<file path="src/rtl/ahb_addr_decoder_if.sv">
// AHB decoder bus bundle: address-phase request, per-slave return paths,
// and the muxed data-phase response back to the master.
interface ahb_addr_decoder_if #(
    parameter int unsigned NUM_SLAVES = 3,
    parameter int unsigned ADDR_W     = 16,
    parameter int unsigned DATA_W     = 32,
    parameter int unsigned SEL_BITS   = 2
);
    logic [ADDR_W-1:0]            haddr;
    logic [1:0]                   htrans;
    logic [NUM_SLAVES-1:0]        hsel;
    logic [NUM_SLAVES*DATA_W-1:0] hrdata_s;
    logic [NUM_SLAVES-1:0]        hreadyout_s;
    logic [NUM_SLAVES-1:0]        hresp_s;
    logic [DATA_W-1:0]            hrdata;
    logic                         hready;
    logic                         hresp;
    logic [SEL_BITS-1:0]          sel_slave;

    // Fabric side: drives the request and the slave return paths.
    modport master (
        output haddr, htrans, hrdata_s, hreadyout_s, hresp_s,
        input  hsel, hrdata, hready, hresp, sel_slave
    );

    // Decoder side.
    modport slave (
        input  haddr, htrans, hrdata_s, hreadyout_s, hresp_s,
        output hsel, hrdata, hready, hresp, sel_slave
    );
endinterface

</file>
<file path="src/rtl/ahb_addr_decoder.sv">
// AHB address decoder with data-phase response mux.
// The upper SEL_BITS of haddr pick a region; regions >= NUM_SLAVES are
// unmapped. Define DECODER_DEFAULT_SLAVE_EN to build in a default slave
// that answers unmapped NONSEQ/SEQ transfers with a two-cycle ERROR;
// without it, unmapped data phases get a zero-wait OKAY with zero data.
module ahb_addr_decoder #(
    parameter int unsigned NUM_SLAVES = 3,
    parameter int unsigned ADDR_W     = 16,
    parameter int unsigned DATA_W     = 32,
    parameter int unsigned SEL_BITS   = 2
) (
    input logic                hclk,
    input logic                hresetn,
    ahb_addr_decoder_if.slave  bus
);

    logic [SEL_BITS-1:0] idx;
    logic                idx_mapped;
    logic                dp_valid;
    logic                dp_mapped;
    logic [DATA_W-1:0]   mux_rdata;
    logic                mux_ready;
    logic                mux_resp;
    logic                unused_bits;

    assign idx         = bus.haddr[ADDR_W-1 -: SEL_BITS];
    assign unused_bits = ^{bus.haddr[ADDR_W-SEL_BITS-1:0], bus.htrans[0]};

    // Region decode and one-hot slave select (not gated by htrans).
    always_comb begin
        idx_mapped = (32'(idx) < NUM_SLAVES);
        dp_mapped  = (32'(bus.sel_slave) < NUM_SLAVES);
        bus.hsel   = '0;
        for (int unsigned k = 0; k < NUM_SLAVES; k++) begin
            if (32'(idx) == k) begin
                bus.hsel[k] = 1'b1;
            end
        end
    end

    // Data-phase state: advances only when the bus is ready.
    always_ff @(posedge hclk or negedge hresetn) begin
        if (!hresetn) begin
            bus.sel_slave <= '0;
            dp_valid      <= 1'b0;
        end else if (bus.hready) begin
            bus.sel_slave <= idx;
            dp_valid      <= bus.htrans[1];
        end
    end

    // Response mux from the data-phase slave; idle/unmapped gives OKAY zero.
    always_comb begin
        mux_rdata = '0;
        mux_ready = 1'b1;
        mux_resp  = 1'b0;
        if (dp_valid && dp_mapped) begin
            for (int unsigned k = 0; k < NUM_SLAVES; k++) begin
                if (32'(bus.sel_slave) == k) begin
                    mux_rdata = bus.hrdata_s[k*DATA_W +: DATA_W];
                    mux_ready = bus.hreadyout_s[k];
                    mux_resp  = bus.hresp_s[k];
                end
            end
        end
    end

`ifdef DECODER_DEFAULT_SLAVE_EN
    typedef enum logic [1:0] {
        IDLE,
        ERR1,
        ERR2
    } state_t;

    state_t state, state_next;

    // Default-slave state register.
    always_ff @(posedge hclk or negedge hresetn) begin
        if (!hresetn) begin
            state <= IDLE;
        end else begin
            state <= state_next;
        end
    end

    // Default-slave next state and response override of the mux.
    always_comb begin
        state_next = state;
        bus.hrdata = mux_rdata;
        bus.hready = mux_ready;
        bus.hresp  = mux_resp;
        case (state)
            IDLE: begin
                if (mux_ready && bus.htrans[1] && !idx_mapped) begin
                    state_next = ERR1;
                end
            end
            ERR1: begin
                bus.hrdata = '0;
                bus.hready = 1'b0;
                bus.hresp  = 1'b1;
                state_next = ERR2;
            end
            ERR2: begin
                bus.hrdata = '0;
                bus.hready = 1'b1;
                bus.hresp  = 1'b1;
                state_next = (bus.htrans[1] && !idx_mapped) ? ERR1 : IDLE;
            end
            default: begin
                state_next = IDLE;
            end
        endcase
    end
`else
    // No default slave: unmapped phases already resolve to OKAY zero in the mux.
    always_comb begin
        bus.hrdata = mux_rdata;
        bus.hready = mux_ready;
        bus.hresp  = mux_resp;
    end
`endif

endmodule
</file>
<file path="src/flat_wrapper.sv">
// flat-port wrapper written by rule: the top's interface ports become plain ports
module ahb_addr_decoder_flat 
#(
    parameter int unsigned NUM_SLAVES = 3,
    parameter int unsigned ADDR_W     = 16,
    parameter int unsigned DATA_W     = 32,
    parameter int unsigned SEL_BITS   = 2
)
  (hclk, hresetn, bus_haddr, bus_htrans, bus_hrdata_s, bus_hreadyout_s, bus_hresp_s, bus_hsel, bus_hrdata, bus_hready, bus_hresp, bus_sel_slave);
  ahb_addr_decoder_if #(.NUM_SLAVES(NUM_SLAVES), .ADDR_W(ADDR_W), .DATA_W(DATA_W), .SEL_BITS(SEL_BITS)) bus_i ();
  input logic hclk;
  input logic hresetn;
  input wire logic [$bits(bus_i.haddr)-1:0] bus_haddr;
  input wire logic [$bits(bus_i.htrans)-1:0] bus_htrans;
  input wire logic [$bits(bus_i.hrdata_s)-1:0] bus_hrdata_s;
  input wire logic [$bits(bus_i.hreadyout_s)-1:0] bus_hreadyout_s;
  input wire logic [$bits(bus_i.hresp_s)-1:0] bus_hresp_s;
  output wire logic [$bits(bus_i.hsel)-1:0] bus_hsel;
  output wire logic [$bits(bus_i.hrdata)-1:0] bus_hrdata;
  output wire logic [$bits(bus_i.hready)-1:0] bus_hready;
  output wire logic [$bits(bus_i.hresp)-1:0] bus_hresp;
  output wire logic [$bits(bus_i.sel_slave)-1:0] bus_sel_slave;
  assign bus_i.haddr = bus_haddr;
  assign bus_i.htrans = bus_htrans;
  assign bus_i.hrdata_s = bus_hrdata_s;
  assign bus_i.hreadyout_s = bus_hreadyout_s;
  assign bus_i.hresp_s = bus_hresp_s;
  assign bus_hsel = bus_i.hsel;
  assign bus_hrdata = bus_i.hrdata;
  assign bus_hready = bus_i.hready;
  assign bus_hresp = bus_i.hresp;
  assign bus_sel_slave = bus_i.sel_slave;
  ahb_addr_decoder #(.NUM_SLAVES(NUM_SLAVES), .ADDR_W(ADDR_W), .DATA_W(DATA_W), .SEL_BITS(SEL_BITS)) u_core (.hclk(hclk), .hresetn(hresetn), .bus(bus_i));
endmodule
</file>
<file path="config.mk">
export PLATFORM = ihp-sg13g2
export DESIGN_NAME = ahb_addr_decoder_flat
export DESIGN_NICKNAME = d
export VERILOG_FILES = /design/src/rtl/ahb_addr_decoder_if.sv /design/src/rtl/ahb_addr_decoder.sv /design/src/flat_wrapper.sv
export SDC_FILE = /design/constraint.sdc
export NUM_CORES = 1
export LEC_CHECK = 0
export BUFFER_PORTS_ARGS = -buffer_cell sg13g2_buf_1
export CORE_MARGIN = 18
export CORE_UTILIZATION = 35
export CTS_BUF_LIST = sg13g2_buf_4 sg13g2_buf_8
export DETAILED_ROUTE_END_ITERATION = 12
export PLACE_DENSITY_LB_ADDON = 0.12
export REMOVE_ABC_BUFFERS = 1
export SKIP_CTS_REPAIR_TIMING = 1
export SYNTH_ARGS = -nofsm -noshare
export SYNTH_HDL_FRONTEND = slang
export SYNTH_SLANG_ARGS = --single-unit
</file>
<file path="constraint.sdc">
create_clock -name hclk -period 1.05 [get_ports hclk]
set_input_delay 0.315 -clock hclk [delete_from_list [all_inputs] [get_ports hclk]]
set_output_delay 0.315 -clock hclk [all_outputs]
set_load 0.005 [all_outputs]
</file>
Word level (Yosys, flattened, before mapping)
Cells that the tools add are included.
{ "totals": {"memories": 0, "wordCells": 25, "latchBits": 0, "ram_bits": 0, "romBits": 0, "register_bits": 3} }
{ "classes": {"bitwise": 0, "div": 0, "n_reduce_logical": 3, "muxes": 15, "n_shift": 0, "magnitude_cmp": 1, "mul": 0, "addsub": 0, "n_eq_ne": 4} }
{ "op_table": {"columns": ["operator", "n"], "rows": [
  ["32-bit two-way mux", 4],
  ["1-bit two-way mux", 11],
  ["2-bit by 1-bit == test with 1-bit output, second input constant", 2],
  ["2-bit == test, second input constant", 2],
  ["2-bit zero test", 2],
  ["2-bit < comparator, second input constant", 1],
  ["1-bit logical AND", 1]
]} }

Longest topological paths before layout
Gate-level depths: netlist of the first run.
{ "logic_depth": {"word_depth": 5, "mapped_depth": 6, "depth_no_buf": 3} }

Worst setup path after synthesis of the first run
No wires, ideal clock.
{ "synth_path": {"path_kind": "flip-flop to output port", "startpoint": "register u_core.bus.sel_slave[0] (netlist name)", "endpoint": "output port bus_hrdata[19]", "t_arrival_ns": 0.674, "slack_ns": 0.061, "stages_incl_launch_ff": 6, "path_buffers": 2, "cell_sequence": "dfrbpq_1 > buf_16 > buf_8 > mux2_1 > a22oi_1 > nor2_1"} }
{ "synth_via": {"elab_chain_len": 5} }
{ "synth_lines": {"columns": ["element", "line_no", "source"], "rows": [
  ["2-bit zero test", "ahb_addr_decoder.sv:59", "if (32'(bus.sel_slave) == k) begin"],
  ["32-bit two-way mux (3 in series)", "ahb_addr_decoder.sv:59", null],
  ["32-bit two-way mux *", "ahb_addr_decoder.sv:57", "if (dp_valid && dp_mapped) begin"],
  ["end, declared", "flat_wrapper.sv:19", "output wire logic [$bits(bus_i.hrdata)-1:0] bus_hrdata;"]
]} }
Every way passes the cells marked *; elsewhere a longest branch is shown, timed or not.

Final worst setup path of the first run
{ "layout_path": {"startpoint": "register u_core.bus.sel_slave[0] (netlist name)", "endpoint": "output port bus_hrdata[24]"} }
{ "layout_via": {"elab_chain_len": 5} }
{ "layout_lines": {"columns": ["element", "line_no"], "rows": [
  ["2-bit zero test", "ahb_addr_decoder.sv:59"],
  ["32-bit two-way mux (3 in series)", "ahb_addr_decoder.sv:59"],
  ["32-bit two-way mux *", "ahb_addr_decoder.sv:57"]
]} }
Marked as above.

==> results by group, run 1 <==
Power
  • Worst-case vdd ir drop: 6.996 mV
  • Pleak: 0.1258 µW
  • Clock share of power: 8.3%
  • Pint: 1133 µW
  • Reg power frac: 11.5%
  • Cell area power density: 524.2 nW/µm²
  • P_sw: 594.2 µW
  • Logic pwr share: 80.3%
  • Sw Ratio: 34.40%

Floorplanning
  • Initial Utilization: 37.47%
  • Die area: 11700 µm²
  • Die width: 108.2 µm
  • Die height: 108.2 µm
  • N_taps: 0
  • Ports: 161
  • Core Region: 4866 µm²
  • Row cnt: 18

Finish
  • Finished Core Util: 67.71%
  • Nets: 431
  • ANT cells: 0
  • # fillers: 258
  • Multi-input logic area: 1399 µm²
  • Area grow syn2layout: 80.70%
  • Reg area: 148.8 µm²
  • Share of cells above drive strength 1: 17.21%

Setup path
  • Setup Crit Path Kind: flip-flop to primary output
  • Crit-path max FO: 8
  • Slowest stage delay, CP: 190 ps
  • Sequence of cells on the critical path: buf_8 > nor2b_2 > buf_8 > buf_16 > a22oi_1 > nor2_1 > buf_2
  • CP Launch Type: flip-flop
  • Critical Path Sink Type: primary output
  • Slowest-stage cell, CP: dfrbpq_2
  • Flop2flop setup slack: 120 ps
  • CP arrival: 920 ps
  • Cell mode on critical path: buf_8
  • Worst Path Required: 730 ps

GRT
  • Vias in the first global route: 1660
  • Initial antenna violation count: 0
  • All-layer global routing usage: 8.416%
  • Maximum number of pins on one net before global-route repair: 9
  • Grt ovf: 0
  • First-pass GRT wire length: 11330 µm

Place
  • Gpl congestion: 0.5879
  • PortBufs: 145
  • Detail Placement HPWL: 6520 µm

Synthesis
  • Post-synthesis compound-gate area fraction: 24.52%
  • Post-synthesis simple-gate area fraction: 17.82%
  • Yosys warns: 1
  • Synth unique cells: 19
  • Top-count cell post-synth: nor2_1
  • Synth cell count leaders: 37 x nor2_1, 35 x a22oi_1, 29 x mux2_1, 7 x buf_8, 5 x mux2_2
  • Synth Register Bits: 3
  • Cell taking the most area after synthesis: mux2_1
  • Syn Inst Count: 139
  • Largest cells by area after synthesis: mux2_1 29%, a22oi_1 21%, nor2_1 15%
  • Top cell type's share of synthesized area: 28.88%
  • XOR/XNOR Fraction of Synth Area: 0%
  • Post-synthesis mux area share: 34.35%
  • Synth Flop Type: dfrbpq_1
  • Sequential fraction of the synthesis area: 8.066%
  • Post-synthesis cell area: 1823 µm²
  • Synth Area per Inst: 13.12 µm²
  • Largest family of logic cells by synthesized area: multiplexers

Run status
  • Failing checks: setup timing
  • Status: finished, violations left

Timing
  • Shortest period the worst path allows: 1231 ps
  • Max-slew violations: 0
  • Period utilisation layout: 117.2%
  • WHS: 349.1 ps
  • Max-fanout violation count: 0
  • Rel. slew slack: 94.29%
  • Worst setup margin: -181.1 ps
  • # setup viols final: 34
  • Final Hold Viols: 0
  • Worst slew pin tran: 143.1 ps
  • Fmax: 0.8123 GHz
  • RSZ-0062 raised after global routing: yes
  • Skew final: 0.2922 ps

Clock tree
  • TritonCTS clock tree: built
  • Sink Count: 3
  • CTS H-Tree Depth: 1
  • Worst-Skew Late Latency: 150 ps
  • CTS max path bufs: 2
  • Clk slew on worst S/H paths: 30 ps
  • Clk root buf: buf_4
  • CTS Buf Count: 3

Run
  • Max_cap viols: 0

Worst hold path
  • Hold/Removal Path Class: primary input to flip-flop

Detailed routing
  • ANT nets after route: 0
  • Metal4 routed WL: 34 µm
  • First-pass DRT Iterations: 4
  • Wire length on Metal3: 3630 µm
  • Vias: 1553
  • Drt total wl: 7437 µm
  • DR iter-0 viols: 98
  • Via-per-instance ratio: 5.042
  • DRC errors left: 0
  • WL Metal2: 3772 µm
  • Post-DR wirelength/cell: 24.15 µm
## cell type report
type | instances | area share (%)
sequential | 3 | 4.515
clock buffer | 3 | 1.322
clock inverter | 1 | 0.1652
multi-input combinational | 119 | 42.46
inverter | 3 | 0.6057
timing repair buffer | 179 | 50.94
## power by group through the flow
stage / registers [µW] / logic (µW) / clock network (µW)
after CTS: 194 / 1280 / 145
after floorplan: 254 / 555 / 0
final: 198 / 1390 / 143
after global routing: 199 / 1500 / 156
after global placement: 195 / 1270 / 0
after detailed placement: 195 / 1280 / 0
## worst max-delay path, delay by kind of cell (launching register included)
| family | cells | cell delay (ps) |
|---|---|---|
| and+or+nand+nor | 2 | 140 |
| AOI/OAI and AO/OA | 1 | 70 |
| DFF | 1 | 190 |
| buffers and inverters | 4 | 370 |
## routing by layer
metal / up-vias / part of all wire [%] / GRT usage, %
Metal5: - / 0 / 0
Metal4: 0 / 0.46 / 0
Metal3: 12 / 49 / 14.43
Metal2: 687 / 51 / 19.89
Metal1: 854 / - / -
## final timing paths
path | startpoint | endpoint | cells past startpoint
max in group asynchronous | hresetn | u_core.bus.sel_slave[0] | 1
worst min register to register | u_core.dp_valid | u_core.bus.sel_slave[1] | 2
worst max-delay path | u_core.bus.sel_slave[0] | bus_hrdata[24] | 7
worst min-delay path | bus_htrans[1] | u_core.dp_valid | 3
min in group asynchronous | hresetn | u_core.bus.sel_slave[1] | 1
worst max register to register | u_core.bus.sel_slave[0] | u_core.bus.sel_slave[0] | 7
## registers in the layout, summed over array words and instances, names as in the netlist
name and cells:
u_core.dp_valid 1, u_core.bus.sel_slave 2
## cell usage in the layout, fill, tap and decap left out, drive strengths merged, types with 2 or more instances in the layout
cell	instances
nor2	37
dfrbpq	3
buf	182
o21ai	3
a22oi	35
a21oi	3
mux2	34
or2	2
inv	4
nor2b	2
## cell families (layout without fill, tap and decap cells)
logic type | after synthesis | count (layout)
multiplexers | 34 | 34
flip-flops | 3 | 3
buffers and inverters | 17 | 186
AND/OR/NAND/NOR | 43 | 43
AO/OA/AOI/OAI | 42 | 42
## through the flow
stage	area, µm²	total power [µW]	instances	setup WS (ps)	TNS (ps)
floorplan	1564	809.2	125	-644.2	-22360
global placement	3112	1463	299	-27.73	-367.0
detailed placement	3112	1476	299	-48.68	-797.1
global route	3295	1856	308	-245.5	-7122
finish	3295	1727	308	-181.1	-5376
CTS	3161	1622	303	-211.9	-6211
No activity file was read; power rests on OpenSTA's default activity.
==> inputs of run 2 (changes only) <==
--- a/config.mk
+++ b/config.mk
@@ -6,7 +6,6 @@
 export NUM_CORES = 1
 export LEC_CHECK = 0
 export BUFFER_PORTS_ARGS = -buffer_cell sg13g2_buf_1
-export CORE_MARGIN = 18
 export CORE_UTILIZATION = 35
 export CTS_BUF_LIST = sg13g2_buf_4 sg13g2_buf_8
 export DETAILED_ROUTE_END_ITERATION = 12
==> run 2 against run 1 <==
Compared with the run above: via count grew 0.97%; highest routed layer unchanged; global-route usage decreased by 0.28 points; flip-flop and latch count did not move; combinational power about the same; utilization is 0.26 points lower; clock skew increased by 1.1 ps; the run still ends with setup timing unresolved; clock power about the same.
==> results by group, run 2 (synthesis results as in run 1) <==
Run status
  • Status: finished, violations left
  • Failing checks: setup timing

GRT
  • Grt ovf: 0
  • Maximum number of pins on one net before global-route repair: 9
  • Vias in the first global route: 1681
  • Initial antenna violation count: 0
  • First-pass GRT wire length: 10500 µm
  • All-layer global routing usage: 8.134%

Floorplanning
  • Die area: 11490 µm²
  • Ports: 161
  • Die width: 107.2 µm
  • Initial Utilization: 37.47%
  • Row cnt: 18
  • N_taps: 0
  • Core Region: 4866 µm²
  • Die height: 107.2 µm

Clock tree
  • Clk slew on worst S/H paths: 30 ps
  • CTS H-Tree Depth: 1
  • TritonCTS clock tree: built
  • CTS Buf Count: 3
  • Clk root buf: buf_4
  • CTS max path bufs: 2
  • Worst-Skew Late Latency: 150 ps
  • Sink Count: 3

Setup path
  • Crit path launch: u_core.bus.sel_slave[0]
  • WP buf/inv: 3
  • CP arrival: 950 ps
  • Setup Crit Path Kind: flip-flop to primary output
  • Worst Path Required: 730 ps
  • Flop2flop setup slack: 60 ps
  • Worst r2r path cells: 6
  • Sequence of cells on the critical path: buf_8 > buf_16 > mux2_2 > a22oi_1 > nor2_1 > buf_2
  • Reg2reg end: u_core.bus.sel_slave[0]
  • Slowest-stage cell, CP: dfrbpq_2
  • Crit-path max FO: 8
  • CP Launch Type: flip-flop
  • Worst flop-to-flop path startpoint: u_core.bus.sel_slave[0]
  • Critical Path Sink Type: primary output
  • CP top delay family: buffers and inverters
  • Slowest stage delay, CP: 220 ps

Detailed routing
  • First-pass DRT Iterations: 4
  • WL Metal2: 3749 µm
  • Vias: 1568
  • Drt total wl: 7384 µm
  • ANT nets after route: 0
  • Via-per-instance ratio: 5.010
  • Wire length on Metal3: 3556 µm
  • DRC errors left: 0
  • Metal4 routed WL: 78 µm
  • Post-DR wirelength/cell: 23.59 µm
  • DR iter-0 viols: 51

Finish
  • Commonest non-fill, non-tap cell in the layout: buf_1
  • Area grow syn2layout: 80.00%
  • # fillers: 274
  • Share of cells above drive strength 1: 17.25%
  • Post-layout instance area: 3282 µm²
  • ANT cells: 0
  • Max reg flops: 2
  • Top Registers: u_core.bus.sel_slave x2, u_core.dp_valid x1
  • Most flops, register: u_core.bus.sel_slave
  • Most frequent cells in the layout: 143 x buf_1, 36 x nor2_1, 35 x a22oi_1
  • Nets: 436

Timing
  • Fmax: 0.7935 GHz
  • Worst setup margin: -210.2 ps
  • Max-slew violations: 0
  • Shortest period the worst path allows: 1260 ps
  • Final Hold Viols: 0
  • WHS: 330.2 ps
  • # setup viols final: 34
  • Skew final: 1.345 ps
  • RSZ-0062 raised after global routing: yes
  • Max-fanout violation count: 0
  • Period utilisation layout: 120.0%
  • Rel. slew slack: 94.90%
  • Worst slew pin tran: 127.8 ps

Power
  • Cell area power density: 517.6 nW/µm²
  • Worst-case vdd ir drop: 8.046 mV
  • Pleak: 0.1222 µW

Worst hold path
  • Hold path depth: 3
  • Hold/Removal Path Class: primary input to flip-flop
  • Hold_sp: bus_htrans[1]
  • WHS Endpoint: u_core.dp_valid

Place
  • Detail Placement HPWL: 6377 µm
  • Gpl congestion: 0.5833
  • Dpl cell area: 3014 µm²
  • PortBufs: 145

Run
  • Max_cap viols: 0
==> run 2: metal layers <==
metal   global-route usage [%]  up-vias  share of wire (%)
Metal5                       0        -                  0
Metal4                       0        0                1.1
Metal3                   14.01       15                 48
Metal2                   19.08      685                 51
Metal1                       -      868                  -
==> run 2: worst max-delay path by stage <==
stage | to | slack [ps] | depth (start not counted)
after floorplan | bus_hrdata[0] | -640 | 3
after global placement | bus_hrdata[8] | -80 | 6
after detailed placement | bus_hrdata[30] | -100 | 6
after CTS | bus_hrdata[30] | -280 | 5
after global routing | bus_hrdata[31] | -270 | 6
final | bus_hrdata[30] | -210 | 6
==> run 2: power breakdown <==
group	internal, µW	switching [µW]
Clock	106	38.4
Sequential	183	15.5
Combinational	815	540
Total	1100	594
==> run 2: per-stage QoR <==
step	util (%)	setup WS (ps)	power, µW	TNS (ps)	cells
global placement	61.93	-78.95	1379	-1755	299
finish	67.45	-210.2	1699	-5686	313
floorplan	-	-644.2	809.2	-22360	125
detailed placement	61.93	-104.3	1387	-1990	299
CTS	62.94	-277.1	1538	-7927	303
global route	67.45	-267.7	1832	-7685	313
==> run 2: final cells by class <==
type	count	area, µm²	area share [%]
multi-input cells	119	1403	42.73
clock inverters	1	5.443	0.1658
repair buffers	184	1662	50.64
flip-flops and latches	3	148.8	4.533
inverters	3	19.96	0.6081
clock buffers	3	43.55	1.327
==> run 2: worst min-delay path: stages <==
cell	delay [ps]
buf_1	50
a21oi_1	30
o21ai_1	30
==> inputs of run 3 (changes only) <==
--- a/config.mk
+++ b/config.mk
@@ -9,6 +9,7 @@
 export CORE_UTILIZATION = 35
 export CTS_BUF_LIST = sg13g2_buf_4 sg13g2_buf_8
 export DETAILED_ROUTE_END_ITERATION = 12
+export GPL_TIMING_DRIVEN = 0
 export PLACE_DENSITY_LB_ADDON = 0.12
 export REMOVE_ABC_BUFFERS = 1
 export SKIP_CTS_REPAIR_TIMING = 1
==> constraint.sdc (replaced) <==
create_clock -name hclk -period 1.25 [get_ports hclk]
set_input_delay 0.375 -clock hclk [delete_from_list [all_inputs] [get_ports hclk]]
set_output_delay 0.375 -clock hclk [all_outputs]
set_load 0.005 [all_outputs]
==> run 3 against run 2 <==
Compared with the run above: the run still ends with setup timing unresolved; global-route usage is 0.23 points higher; first-iteration DRC count is 39% lower; utilization is 1.6 points higher; flip-flop and latch count stayed put; die area stayed put; critical endpoint is now bus_hrdata[19]; highest routed layer unchanged.
==> results by group, run 3 (synthesis results as in run 1) <==
Finish
  • Most frequent cells in the layout: 132 x buf_1, 35 x a22oi_1, 35 x nor2_1
  • Top Registers: u_core.bus.sel_slave x2, u_core.dp_valid x1
  • Nets: 432
  • Share of cells above drive strength 1: 19.74%
  • Max reg flops: 2
  • Most flops, register: u_core.bus.sel_slave
  • Finished Core Util: 69.02%
  • Commonest non-fill, non-tap cell in the layout: buf_1
  • ANT cells: 0
  • Area grow syn2layout: 84.18%

Setup path
  • Setup Crit Path Kind: flip-flop to primary output
  • Critical Path Sink Type: primary output
  • Crit-path max FO: 8
  • CP arrival: 1020 ps
  • Worst Path Required: 880 ps
  • CP Launch Type: flip-flop

Floorplanning
  • Die area: 11490 µm²
  • Core Region: 4866 µm²
  • Die width: 107.2 µm
  • Initial Utilization: 37.47%
  • Row cnt: 18
  • Die height: 107.2 µm
  • N_taps: 0
  • Ports: 161

Detailed routing
  • DRC errors left: 0
  • First-pass DRT Iterations: 4
  • Via-per-instance ratio: 5.061
  • Metal4 routed WL: 88 µm
  • DR iter-0 viols: 31
  • ANT nets after route: 0
  • WL Metal2: 4251 µm
  • Wire length on Metal3: 3674 µm
  • Drt total wl: 8014 µm
  • Post-DR wirelength/cell: 25.94 µm
  • Highest metal used: Metal4
  • Vias: 1564

GRT
  • Grt ovf: 0
  • First-pass GRT wire length: 10650 µm
  • Maximum number of pins on one net before global-route repair: 9
  • All-layer global routing usage: 8.366%
  • Initial antenna violation count: 0
  • Vias in the first global route: 1608

Clock tree
  • CTS Buf Count: 3
  • Worst-Skew Late Latency: 150 ps
  • CTS max path bufs: 2
  • Clk slew on worst S/H paths: 30 ps
  • Sink Count: 3
  • TritonCTS clock tree: built
  • CTS H-Tree Depth: 1
  • Clk root buf: buf_4

Power
  • Pleak: 0.1170 µW
  • Cell area power density: 445.6 nW/µm²
  • Worst-case vdd ir drop: 5.830 mV

Run status
  • Status: finished, violations left
  • Failing checks: setup timing

Timing
  • Max-fanout violation count: 0
  • # setup viols final: 36
  • Shortest period the worst path allows: 1392 ps
  • RSZ-0062 raised after global routing: yes
  • Worst setup margin: -141.7 ps
  • Period utilisation layout: 111.3%
  • Max-slew violations: 0
  • Fmax: 0.7186 GHz
  • Skew final: 0.09001 ps
  • Worst slew pin tran: 153.6 ps
  • Rel. slew slack: 93.87%
  • WHS: 350.6 ps
  • Final Hold Viols: 0

Run
  • Max_cap viols: 0

Worst hold path
  • Hold/Removal Path Class: flip-flop to flip-flop

Place
  • PortBufs: 145
  • Gpl congestion: 0.5908
  • Setup slack after placement: -454.6 ps
  • Detail Placement HPWL: 6619 µm
==> run 3: per-layer routing <==
layer,global-route usage [%],up-vias
Metal1,-,859
Metal2,20.57,681
Metal3,13.69,24
Metal4,0,0
Metal5,0,-
==> run 3: final timing paths <==
check,slack (ps),start,cells after the start,to
setup reg to reg,-50,u_core.bus.sel_slave[0],11,u_core.bus.sel_slave[0]
min in group asynchronous,430,hresetn,1,u_core.bus.sel_slave[0]
hold reg to reg,350,u_core.dp_valid,2,u_core.bus.sel_slave[1]
max in group asynchronous,800,hresetn,1,u_core.bus.sel_slave[1]
setup / recovery,-140,u_core.bus.sel_slave[0],8,bus_hrdata[19]
hold / removal,350,u_core.dp_valid,2,u_core.bus.sel_slave[1]
==> run 3: power by group <==
group	internal, µW	total (µW)	switching, µW
sequential	154	167	13.4
clock	89.4	123	33.8
combinational	728	1210	477
total	972	1500	524
==> run 3: stage by stage <==
step / area (µm²) / setup TNS [ps] / cells / total power [µW]
6_report: 3358 / -4160 / 309 / 1496
5_1_grt: 3358 / -6046 / 309 / 1595
4_1_cts: 2825 / -18770 / 296 / 1146
3_5_place_dp: 2776 / -12930 / 292 / 1017
3_3_place_gp: 2616 / -36050 / 270 / 989.2
2_1_floorplan: 1564 / -17000 / 125 / 679.7
==> run 3: area by class of cell <==
class | count | area (µm²)
inverter | 3 | 18.14
sequential | 3 | 148.8
timing repair buffer | 180 | 1736
clock buffer | 3 | 43.55
multi-input combinational | 119 | 1406
clock inverter | 1 | 5.443
fill | 293 | 1508
==> run 3: worst max-delay path: stages, from the launching register on <==
cell and delay [ps]:
dfrbpq_2 190, buf_8 80, buf_16 70, nor2b_2 90
buf_8 120, buf_16 70, a22oi_1 60, nor2_1 80
buf_2 90
